### src/rtl/pw_timer.sv
// Loadable down-counter that stops at zero; times both the open and lockout intervals.
module pw_timer #(
    parameter int W = 5
) (
    input  logic         clk,
    input  logic         rst,
    input  logic         load,
    input  logic [W-1:0] load_value,
    output logic         zero
);

    logic [W-1:0] count;

    // Load has priority; otherwise count down and hold once zero is reached.
    always_ff @(posedge clk) begin
        if (rst) begin
            count <= '0;
        end else if (load) begin
            count <= load_value;
        end else if (count != '0) begin
            count <= count - W'(1);
        end
    end

    assign zero = (count == '0);

endmodule

### config.mk
export PLATFORM = ihp-sg13g2
export DESIGN_NAME = pw_timer
export DESIGN_NICKNAME = d
export VERILOG_FILES = /design/src/rtl/pw_timer.sv
export SDC_FILE = /design/constraint.sdc
export NUM_CORES = 1
export LEC_CHECK = 0
export BUFFER_PORTS_ARGS = -buffer_cell sg13g2_buf_4
export CORE_AREA = 18 18 81 84
export DETAILED_ROUTE_END_ITERATION = 7
export DIE_AREA = 0 0 99 102
export SYNTH_ARGS = -nofsm -noshare
export SYNTH_HDL_FRONTEND = slang
export SYNTH_SLANG_ARGS = --single-unit
### constraint.sdc
create_clock -name clk -period 1.2 [get_ports clk]
set_input_delay 0.24 -clock clk [delete_from_list [all_inputs] [get_ports clk]]
set_output_delay 0.24 -clock clk [all_outputs]
set_load 0.005 [all_outputs]
* After elaboration in Yosys (flattened, before gate mapping) *
Cells that the tools add are included.

cells by class
  multiplexer cells = 2
  add/sub/neg operators = 1
  reductions and logical operators = 3

operators with widths
  kind                                              count
  2-to-1 mux 5 bit                                  2
  logical NOT 5 bit                                 1
  nonzero test 5 bit                                1
  subtractor 5 x 1 -> 5 bit, second input constant  1
  nonzero test 2 bit                                1

word-level totals
  logic and storage cells = 7
  output and inout port bits = 1
  register bits after elaboration = 5
  input port bits = 8

* Depth between registers and ports, before layout *
Gate-level depths: netlist (run 1).

  word-level depth = 3
  mapped depth = 4
  mapped depth without buffers = 3

* Worst setup path before layout (run 1) *
Ideal clock, no wire load.

  path kind = register to output
  from = register count[1]
  to = output port zero
  stages on the path, launching flop included = 3
  path slack = 0.473 ns
  path buffers = 0
  required time = 0.960 ns
  arrival = 0.487 ns
  path through = dfrbpq_1 -> nor4_2 -> nor2b_2

on the way
  cells in the longest elaborated chain, start to end = 1

RTL lines
  what                    RTL line  text
  start, declared         12        logic [W-1:0] count;
  start signal, assigned  19        count <= load_value;
  start signal, assigned  21        count <= count - W'(1);
  logical NOT 5 bit       25        assign zero = (count == '0);
  end, declared           9         output logic zero

No other way between the ends.

* Worst setup path after layout (run 1) *
Same ends and word-level chain as after synthesis.

==> results of run 1 <==
[logic make-up (layout without fill, tap and decap cells)]
group,after synthesis,after routing,synth area share (%)
other,1,5,1.31
AO/OA/AOI/OAI,6,6,10.8
buffers and inverters,2,14,3.61
flip-flops,5,5,44.3
AND/OR/NAND/NOR,18,18,37.4
XOR/XNOR,1,1,2.62
[per-layer routing]
metal	up-vias	GRT usage, %
Metal1	146	-
Metal2	105	3.67
Metal3	6	3.27
Metal4	0	0
Metal5	-	0
[metrics by stage]
stage	total power [W]	cells	worst slack (ns)	cell area (um^2)	hold WS [ns]
final	0.000419	49	0.176	724	0.248
after global routing	0.000441	49	0.0904	724	0.238
after CTS	0.000423	49	0.176	724	0.244
after detailed placement	0.000325	45	0.345	691	0.391
after global placement	0.000321	45	0.354	691	0.379
after floorplan	0.000296	37	0.473	582	0.293
[worst register-to-register path, stage by stage (launching register included)]
cell and delay, ns:
dfrbpq_1 0.22, or3_1 0.20, and2_1 0.09, nor4_2 0.10
[placed cells by master (no fill, tap or decap)]
master	count
nor2b_2	1
a221oi_1	1
or4_1	1
tiehi	5
nor2_1	2
buf_4	8
or3_1	2
buf_2	3
a21oi_1	2
dfrbpq_1	5
and2_1	1
o21ai_1	3
inv_1	2
nor2b_1	4
nor3_1	1
xor2_1	1
or3_2	1
buf_1	1
nand3b_1	1
nand2_1	2
nor4_2	2
[worst max path at each step]
stage	start	end	slack, ns	cells after the start
after floorplan	count[1]	zero	0.47	2
after global placement	count[1]	zero	0.35	3
after detailed placement	count[1]	zero	0.34	3
after CTS	count[1]	zero	0.18	3
after global routing	count[3]	zero	0.09	3
final	count[1]	zero	0.18	3
[cell type report]
type                    instances  area (um^2)  share of cell area [%]
clock buffers                   3         27.2                    3.76
repair buffers                  9          123                    17.0
multi-input cells              25          281                    38.8
clock inverters                 1         5.44                   0.752
tie cells                       5         36.3                    5.01
inverters                       1         5.44                   0.752
flip-flops and latches          5          245                    33.8
[power breakdown]
part | switching [W] | internal [W]
clock network | 0.0000447 | 0.0000516
registers | 0.0000126 | 0.000242
logic | 0.0000249 | 0.0000424
total | 0.0000822 | 0.000336
==> flow_summary.toml, run 1 <==
[drt]
highest_layer = "Metal4"
antenna_left = 0
metal4WireLength_um = 33
drtIter0Drc = 11
wl_metal3_um = 605
wl_per_cell_um = 22.0
drt-pass1-iter-count = 4
drc = 0
routed_wl_um = 1080
wl_metal2_um = 440
viasPerCell = 5.24
vias = 257

[worst_hold_path]
hold_depth = 2
holdCritPathClass = "in2reg"
min_to = "count[0]"
min-delay-start = "rst"

[cts]
postCtsSetupRepairBufs = 0
cts_root_buf = "buf_2"
cts.sinks = 5
cts_resized = 0
cts_buffers = 3
clk_latency_ns = 0.14
clockBufferDepth = 2
cts.clk_slew.worst_paths_ns = 0.04
cts_tree = "built"
htreeDepth = 1
hold_buffers = 0

[sta]
finalClockSkew_ns = 0.00202
final.setup.tns_ns = 0
finalHoldViolCount = 0
drv_fanout = 0
max_slew_margin_pct = 95.0
drv_slew = 0
tightestPinTransition_ns = 0.127
finalSetupViolations = 0
layout_min_cycle_time_ns = 1.02
rsz0062_at_grt = "no"
min_period_over_period_pct = 85.4
maxClockFrequency_ghz = 0.976

[critical_path]
ff2ff_path_depth = 3
path_class = "reg2out"
critical-path-top-delay-family = "simple AND/OR/NAND/NOR gates"
r2r-end = "count[3]"
reg2reg_slack_ns = 0.45
r2r-start = "count[1]"
worstPathArrival_ns = 0.78
cp_cell_sequence = "nor4_2 -> nor2b_2 -> buf_4"
cp_slowest_cell = "dfrbpq_1"
start_kind = "register"
max_stage_delay_ns = 0.22
path_buf_inv = 1
path_max_fanout = 5
endpoint_kind = "primary output"
cp.required_ns = 0.96

[grt]
grt_max_degree = 7
grt_pass1_vias = 283
grt_use_total_pct = 1.73
antenna_found_initial = 0
grt.overflow.total = 0
grt_pass1_wl_um = 1760

[synthesis]
yosysWarnings = 1
avgSynthCellArea_um2 = 16.8
synth_top_cell_area_share_pct = 44.3
ys_ff_latch = 5
yosys.cell_count.top_type = "dfrbpq_1"
yosys-top-cells-area = "dfrbpq_1 44%, nor4_2 7.9%, nor2b_1 6.6%, o21ai_1 4.9%, or3_1 4.6%"
yosys_most_used_dff = "dfrbpq_1"
syn_area_um2 = 553
synth_common_cells = "5 x dfrbpq_1, 4 x nor2b_1, 3 x o21ai_1"
synth_area_leader_cell = "dfrbpq_1"
synth_cells = 33
synth.distinct_cells = 19
seq_area_frac_synth_pct = 44.3

[layout]
nFillCells = 300
largest_reg_flops = 5
finish.utilization_pct = 18.1
areaGrowthSynthToFinish_pct = 30.8
final_nets = 58
drive_above_1_share_pct = 30.6
top_regs = "count (5)"
n_antenna_cell = 0
largest-register = "count"

[floorplan]
die_y_um = 102
rows = 17
dieWidth_um = 99
nWellTaps = 0
core_area_mm2 = 0.00401
io_pins = 9
initial_core_util_pct = 13.8
dieArea_mm2 = 0.0101

[power_and_ir_drop]
ir_drop_uv = 4510
cellLeakagePower_nw = 206
power_density_mw_per_mm2 = 578

[placement]
io_buffers = 8
gp_congestion = 0.471
hpwlAfterDp_um = 873

[status]
status = "complete, no violations"

[flow_run]
maxCapViolations = 0
Note: power is estimated with default switching activity, not from simulation.
==> run 2, diff against run 1 <==
--- a/config.mk
+++ b/config.mk
@@ -9,6 +9,7 @@
 export CORE_AREA = 18 18 81 84
 export DETAILED_ROUTE_END_ITERATION = 7
 export DIE_AREA = 0 0 99 102
+export REMOVE_ABC_BUFFERS = 1
 export SYNTH_ARGS = -nofsm -noshare
 export SYNTH_HDL_FRONTEND = slang
 export SYNTH_SLANG_ARGS = --single-unit
==> run 2 against run 1 <==
Maximum frequency decreased by 0.76%; total power shrank 0.84%; sequential share of layout area did not move; worst setup slack got worse by 0.0079 ns; clock skew down 0.0015 ns; critical path depth unchanged; count of clock-buffer cells in the layout unchanged; critical endpoint unchanged; largest power group unchanged.
==> flow_summary.toml, run 2 (synthesis results as in run 1) <==
[status]
status = "complete, no violations"

[grt]
antenna_found_initial = 0
grt_max_degree = 9
grt_use_total_pct = 1.67
grt_pass1_wl_um = 1620
grt_pass1_vias = 271
grt.overflow.total = 0

[floorplan]
die_y_um = 102
core_area_mm2 = 0.00401
dieWidth_um = 99
nWellTaps = 0
initial_core_util_pct = 13.8
io_pins = 9
rows = 17
dieArea_mm2 = 0.0101

[cts]
cts.clk_slew.worst_paths_ns = 0.04
cts_buffers = 3
clk_latency_ns = 0.14
postCtsSetupRepairBufs = 0
htreeDepth = 1
cts.sinks = 5
clockBufferDepth = 2
cts_resized = 0
cts_tree = "built"
cts_root_buf = "buf_2"
hold_buffers = 0

[flow_run]
maxCapViolations = 0

[sta]
layout_min_cycle_time_ns = 1.03
drv_fanout = 0
maxClockFrequency_ghz = 0.969
rsz0062_at_grt = "no"
finalSetupViolations = 0
final.setup.tns_ns = 0
finalHoldViolCount = 0
finalClockSkew_ns = 0.000560
tightestPinTransition_ns = 0.137
drv_slew = 0
setup_ws_ns = 0.168
max_slew_margin_pct = 94.5
min_period_over_period_pct = 86.0

[critical_path]
path_max_fanout = 5
path_class = "reg2out"
start_kind = "register"
worstPathArrival_ns = 0.79
cp.required_ns = 0.96
endpoint_kind = "primary output"

[layout]
final_nets = 58
areaGrowthSynthToFinish_pct = 30.8
final_cell_mix = "8 x buf_4, 5 x dfrbpq_1, 5 x tiehi, 4 x nor2b_1"
drive_above_1_share_pct = 30.6
nFillCells = 299
design_area_um2 = 724
n_antenna_cell = 0
largest-register = "count"
largest_reg_flops = 5
top_regs = "count (5)"
final_common_cell = "buf_4"

[power_and_ir_drop]
total_power_w = 0.000415
ir_drop_uv = 2330
cellLeakagePower_nw = 206
power_density_mw_per_mm2 = 573

[placement]
io_buffers = 8
dp_slack_ns = 0.323
hpwlAfterDp_um = 780
gp_congestion = 0.469
post_dp_cell_area_um2 = 691

[drt]
wl_metal2_um = 452
vias = 245
routed_wl_um = 985
drtIter0Drc = 64
wl_per_cell_um = 20.1
drt-pass1-iter-count = 4
viasPerCell = 5.00
metal4WireLength_um = 24
wl_metal3_um = 508
antenna_left = 0
drc = 0

[worst_hold_path]
holdCritPathClass = "in2reg"
[run 2: cell counts in the layout (fill, tap and decap cells not counted)]
Identical to the previous run, type by type.
[run 2: routing by layer]
metal	GRT usage (%)	vias up	share of wire (%)
Metal1	-	146	-
Metal2	3.90	95	46
Metal3	2.86	4	52
Metal4	0	0	2.4
Metal5	0	-	0
[run 2: report_power, final]
part / internal, W / switching [W]
logic: 0.0000423 / 0.0000239
clock network: 0.0000515 / 0.0000427
registers: 0.000242 / 0.0000121
total: 0.000336 / 0.0000786
[run 2: worst paths after layout]
path / cells past startpoint / endpoint / slack, ns / start
setup reg to reg: 3 / count[3] / 0.46 / count[1]
hold reg to reg: 2 / count[1] / 0.40 / count[0]
setup / recovery: 3 / zero / 0.17 / count[1]
hold / removal: 2 / count[0] / 0.24 / rst
[run 2: critical path: stages, from the launching register on]
cell and delay (ns):
dfrbpq_1 0.22, nor4_2 0.18, nor2b_2 0.15, buf_4 0.10
[run 2: area by class of cell]
| type | instances | area (um^2) | share of cell area, % |
|---|---|---|---|
| clock buffers | 3 | 27.2 | 3.76 |
| tie cells | 5 | 36.3 | 5.01 |
| repair buffers | 9 | 123 | 17.0 |
| clock inverters | 1 | 5.44 | 0.752 |
| multi-input cells | 25 | 281 | 38.8 |
| flip-flops and latches | 5 | 245 | 33.8 |
| inverters | 1 | 5.44 | 0.752 |
[run 2: metrics by stage]
| stage | hold WS, ns | util [%] | instances |
|---|---|---|---|
| finish | 0.241 | 18.1 | 49 |
| global route | 0.233 | 18.1 | 49 |
| global placement | 0.378 | 17.2 | 45 |
| floorplan | 0.293 | - | 36 |
| CTS | 0.236 | 18.1 | 49 |
| detailed placement | 0.394 | 17.2 | 45 |
==> run 3, diff against run 2 <==
--- a/config.mk
+++ b/config.mk
@@ -9,6 +9,7 @@
 export CORE_AREA = 18 18 81 84
 export DETAILED_ROUTE_END_ITERATION = 7
 export DIE_AREA = 0 0 99 102
+export PLACE_DENSITY = 0.31
 export REMOVE_ABC_BUFFERS = 1
 export SYNTH_ARGS = -nofsm -noshare
 export SYNTH_HDL_FRONTEND = slang
==> constraint.sdc (replaced) <==
create_clock -name clk -period 0.9 [get_ports clk]
set_input_delay 0.18 -clock clk [delete_from_list [all_inputs] [get_ports clk]]
set_output_delay 0.18 -clock clk [all_outputs]
set_load 0.005 [all_outputs]
==> run 3 against run 2 <==
The flow now finishes with violations (negative setup slack); global-route usage rose by 0.33 points; clock power rose by 35%; flip-flop and latch count did not move; sequential share of layout area fell by 2.4 points; total power rose by 40%; hold slack got worse by 0.051 ns; clock skew rose by 0.0050 ns; non-clock buffer count rose by 9; worst setup slack got worse by 0.20 ns; register-to-register slack got worse by 0.39 ns.
==> flow_summary.toml, run 3 (synthesis results as in run 1) <==
[drt]
drc = 0
highest_layer = "Metal3"
wl_metal2_um = 603
metal4WireLength_um = 0
wl_per_cell_um = 20.1
drt-pass1-iter-count = 2
drtIter0Drc = 4
wl_metal3_um = 565
vias = 278
viasPerCell = 4.79
antenna_left = 0
routed_wl_um = 1170

[status]
status = "finished, violations left"
violations = "negative setup slack"

[cts]
cts.clk_slew.worst_paths_ns = 0.04
cts.sinks = 5
htreeDepth = 1
hold_buffers = 0
cts_tree = "built"
clockBufferDepth = 2
clk_latency_ns = 0.14
cts_buffers = 3
cts_root_buf = "buf_2"

[sta]
hold-worst-slack_ns = 0.190
layout_min_cycle_time_ns = 0.931
drv_slew = 0
maxClockFrequency_ghz = 1.07
tightestPinTransition_ns = 0.137
max_slew_margin_pct = 94.5
rsz0062_at_grt = "yes"
min_period_over_period_pct = 103
finalSetupViolations = 1
setup_ws_ns = -0.0313
finalHoldViolCount = 0
finalClockSkew_ns = 0.00552
drv_fanout = 0

[floorplan]
dieWidth_um = 99
core_area_mm2 = 0.00401
io_pins = 9
die_y_um = 102
initial_core_util_pct = 13.8
rows = 17
nWellTaps = 0
dieArea_mm2 = 0.0101

[layout]
drive_above_1_share_pct = 34.5
largest-register = "count"
areaGrowthSynthToFinish_pct = 44.9
final_nets = 67
nFillCells = 298
instances_no_fill = 58
finish.utilization_pct = 20.0
largest_reg_flops = 5
n_antenna_cell = 0
design_area_um2 = 802
final_common_cell = "buf_1"
top_regs = "count (5)"
final_cell_mix = "10 x buf_1, 8 x buf_4, 5 x tiehi, 4 x nor2b_1, 4 x dfrbpq_2"

[critical_path]
cp.required_ns = 0.72
path_class = "reg2out"
endpoint_kind = "primary output"
critical_path.startpoint = "count[4]"
r2r-start = "count[4]"
reg2reg_slack_ns = 0.07
crit_end = "zero"
path_max_fanout = 2
worstPathArrival_ns = 0.75
r2r-end = "count[1]"
start_kind = "register"
ff2ff_path_depth = 5

[flow_run]
maxCapViolations = 0

[placement]
dp.cells = 47
post_dp_cell_area_um2 = 706
gp_congestion = 0.504
hpwlAfterDp_um = 872
io_buffers = 8

[power_and_ir_drop]
power_density_mw_per_mm2 = 726
cellLeakagePower_nw = 202
ir_drop_uv = 1970

[grt]
grt_pass1_vias = 328
grt_max_degree = 9
antenna_found_initial = 0
grt_use_total_pct = 2.00
grt.overflow.total = 0
grt_pass1_wl_um = 2040

[worst_hold_path]
holdCritPathClass = "in2reg"
-- run 3: changes by cell type in the layout (fill, tap and decap cells not counted) --
cell      delta
a21oi_2      +1
buf_1        +9
dfrbpq_1     -4
a21oi_1      -1
dfrbpq_2     +4
-- run 3: power by group --
part / internal, W / switching (W)
Clock: 0.0000687 / 0.0000581
Sequential: 0.000328 / 0.0000112
Combinational: 0.0000702 / 0.0000462
Total: 0.000466 / 0.000116
-- run 3: timing repair --
item,CTS,global route
pin swaps,1,1
gates resized for setup,4,1
setup endpoints to repair,1,2
setup buffers,8,2
-- run 3: final cells by class --
| type | count | area (um^2) | share of cell area [%] |
|---|---|---|---|
| Timing Repair Buffer | 18 | 189 | 23.5 |
| Clock inverter | 1 | 5.44 | 0.679 |
| Sequential cell | 5 | 252 | 31.4 |
| Clock buffer | 3 | 27.2 | 3.39 |
| Multi-Input combinational cell | 25 | 287 | 35.7 |
| Tie cell | 5 | 36.3 | 4.52 |
| Inverter | 1 | 5.44 | 0.679 |
-- run 3: worst min-delay path by stage --
| stage | startpoint | to | slack, ns | depth (start not counted) |
|---|---|---|---|---|
| after detailed placement | rst | count[4] | 0.34 | 2 |
| after CTS | rst | count[4] | 0.18 | 2 |
| after global placement | rst | count[4] | 0.34 | 2 |
| after global routing | rst | count[4] | 0.18 | 2 |
| final | rst | count[4] | 0.19 | 2 |
| after floorplan | rst | count[0] | 0.23 | 1 |
-- run 3: through the flow --
| step | power (W) | setup WS, ns | TNS (ns) |
|---|---|---|---|
| after floorplan | 0.000391 | 0.219 | 0 |
| after global placement | 0.000437 | 0.0980 | 0 |
| after detailed placement | 0.000436 | 0.0973 | 0 |
| after CTS | 0.000591 | -0.0255 | -0.0255 |
| after global routing | 0.000619 | -0.0868 | -0.0868 |
| final | 0.000582 | -0.0313 | -0.0313 |
-- run 3: critical path: stages, from the launching register on --
cell and delay (ns):
dfrbpq_2 0.19, nor4_2 0.16, nor2b_2 0.15, buf_4 0.10
-- run 3: layer usage --
metal | global-route usage [%] | up-vias
Metal5 | 0 | -
Metal4 | 0 | 0
Metal3 | 3.42 | 0
Metal2 | 4.70 | 113
Metal1 | - | 165
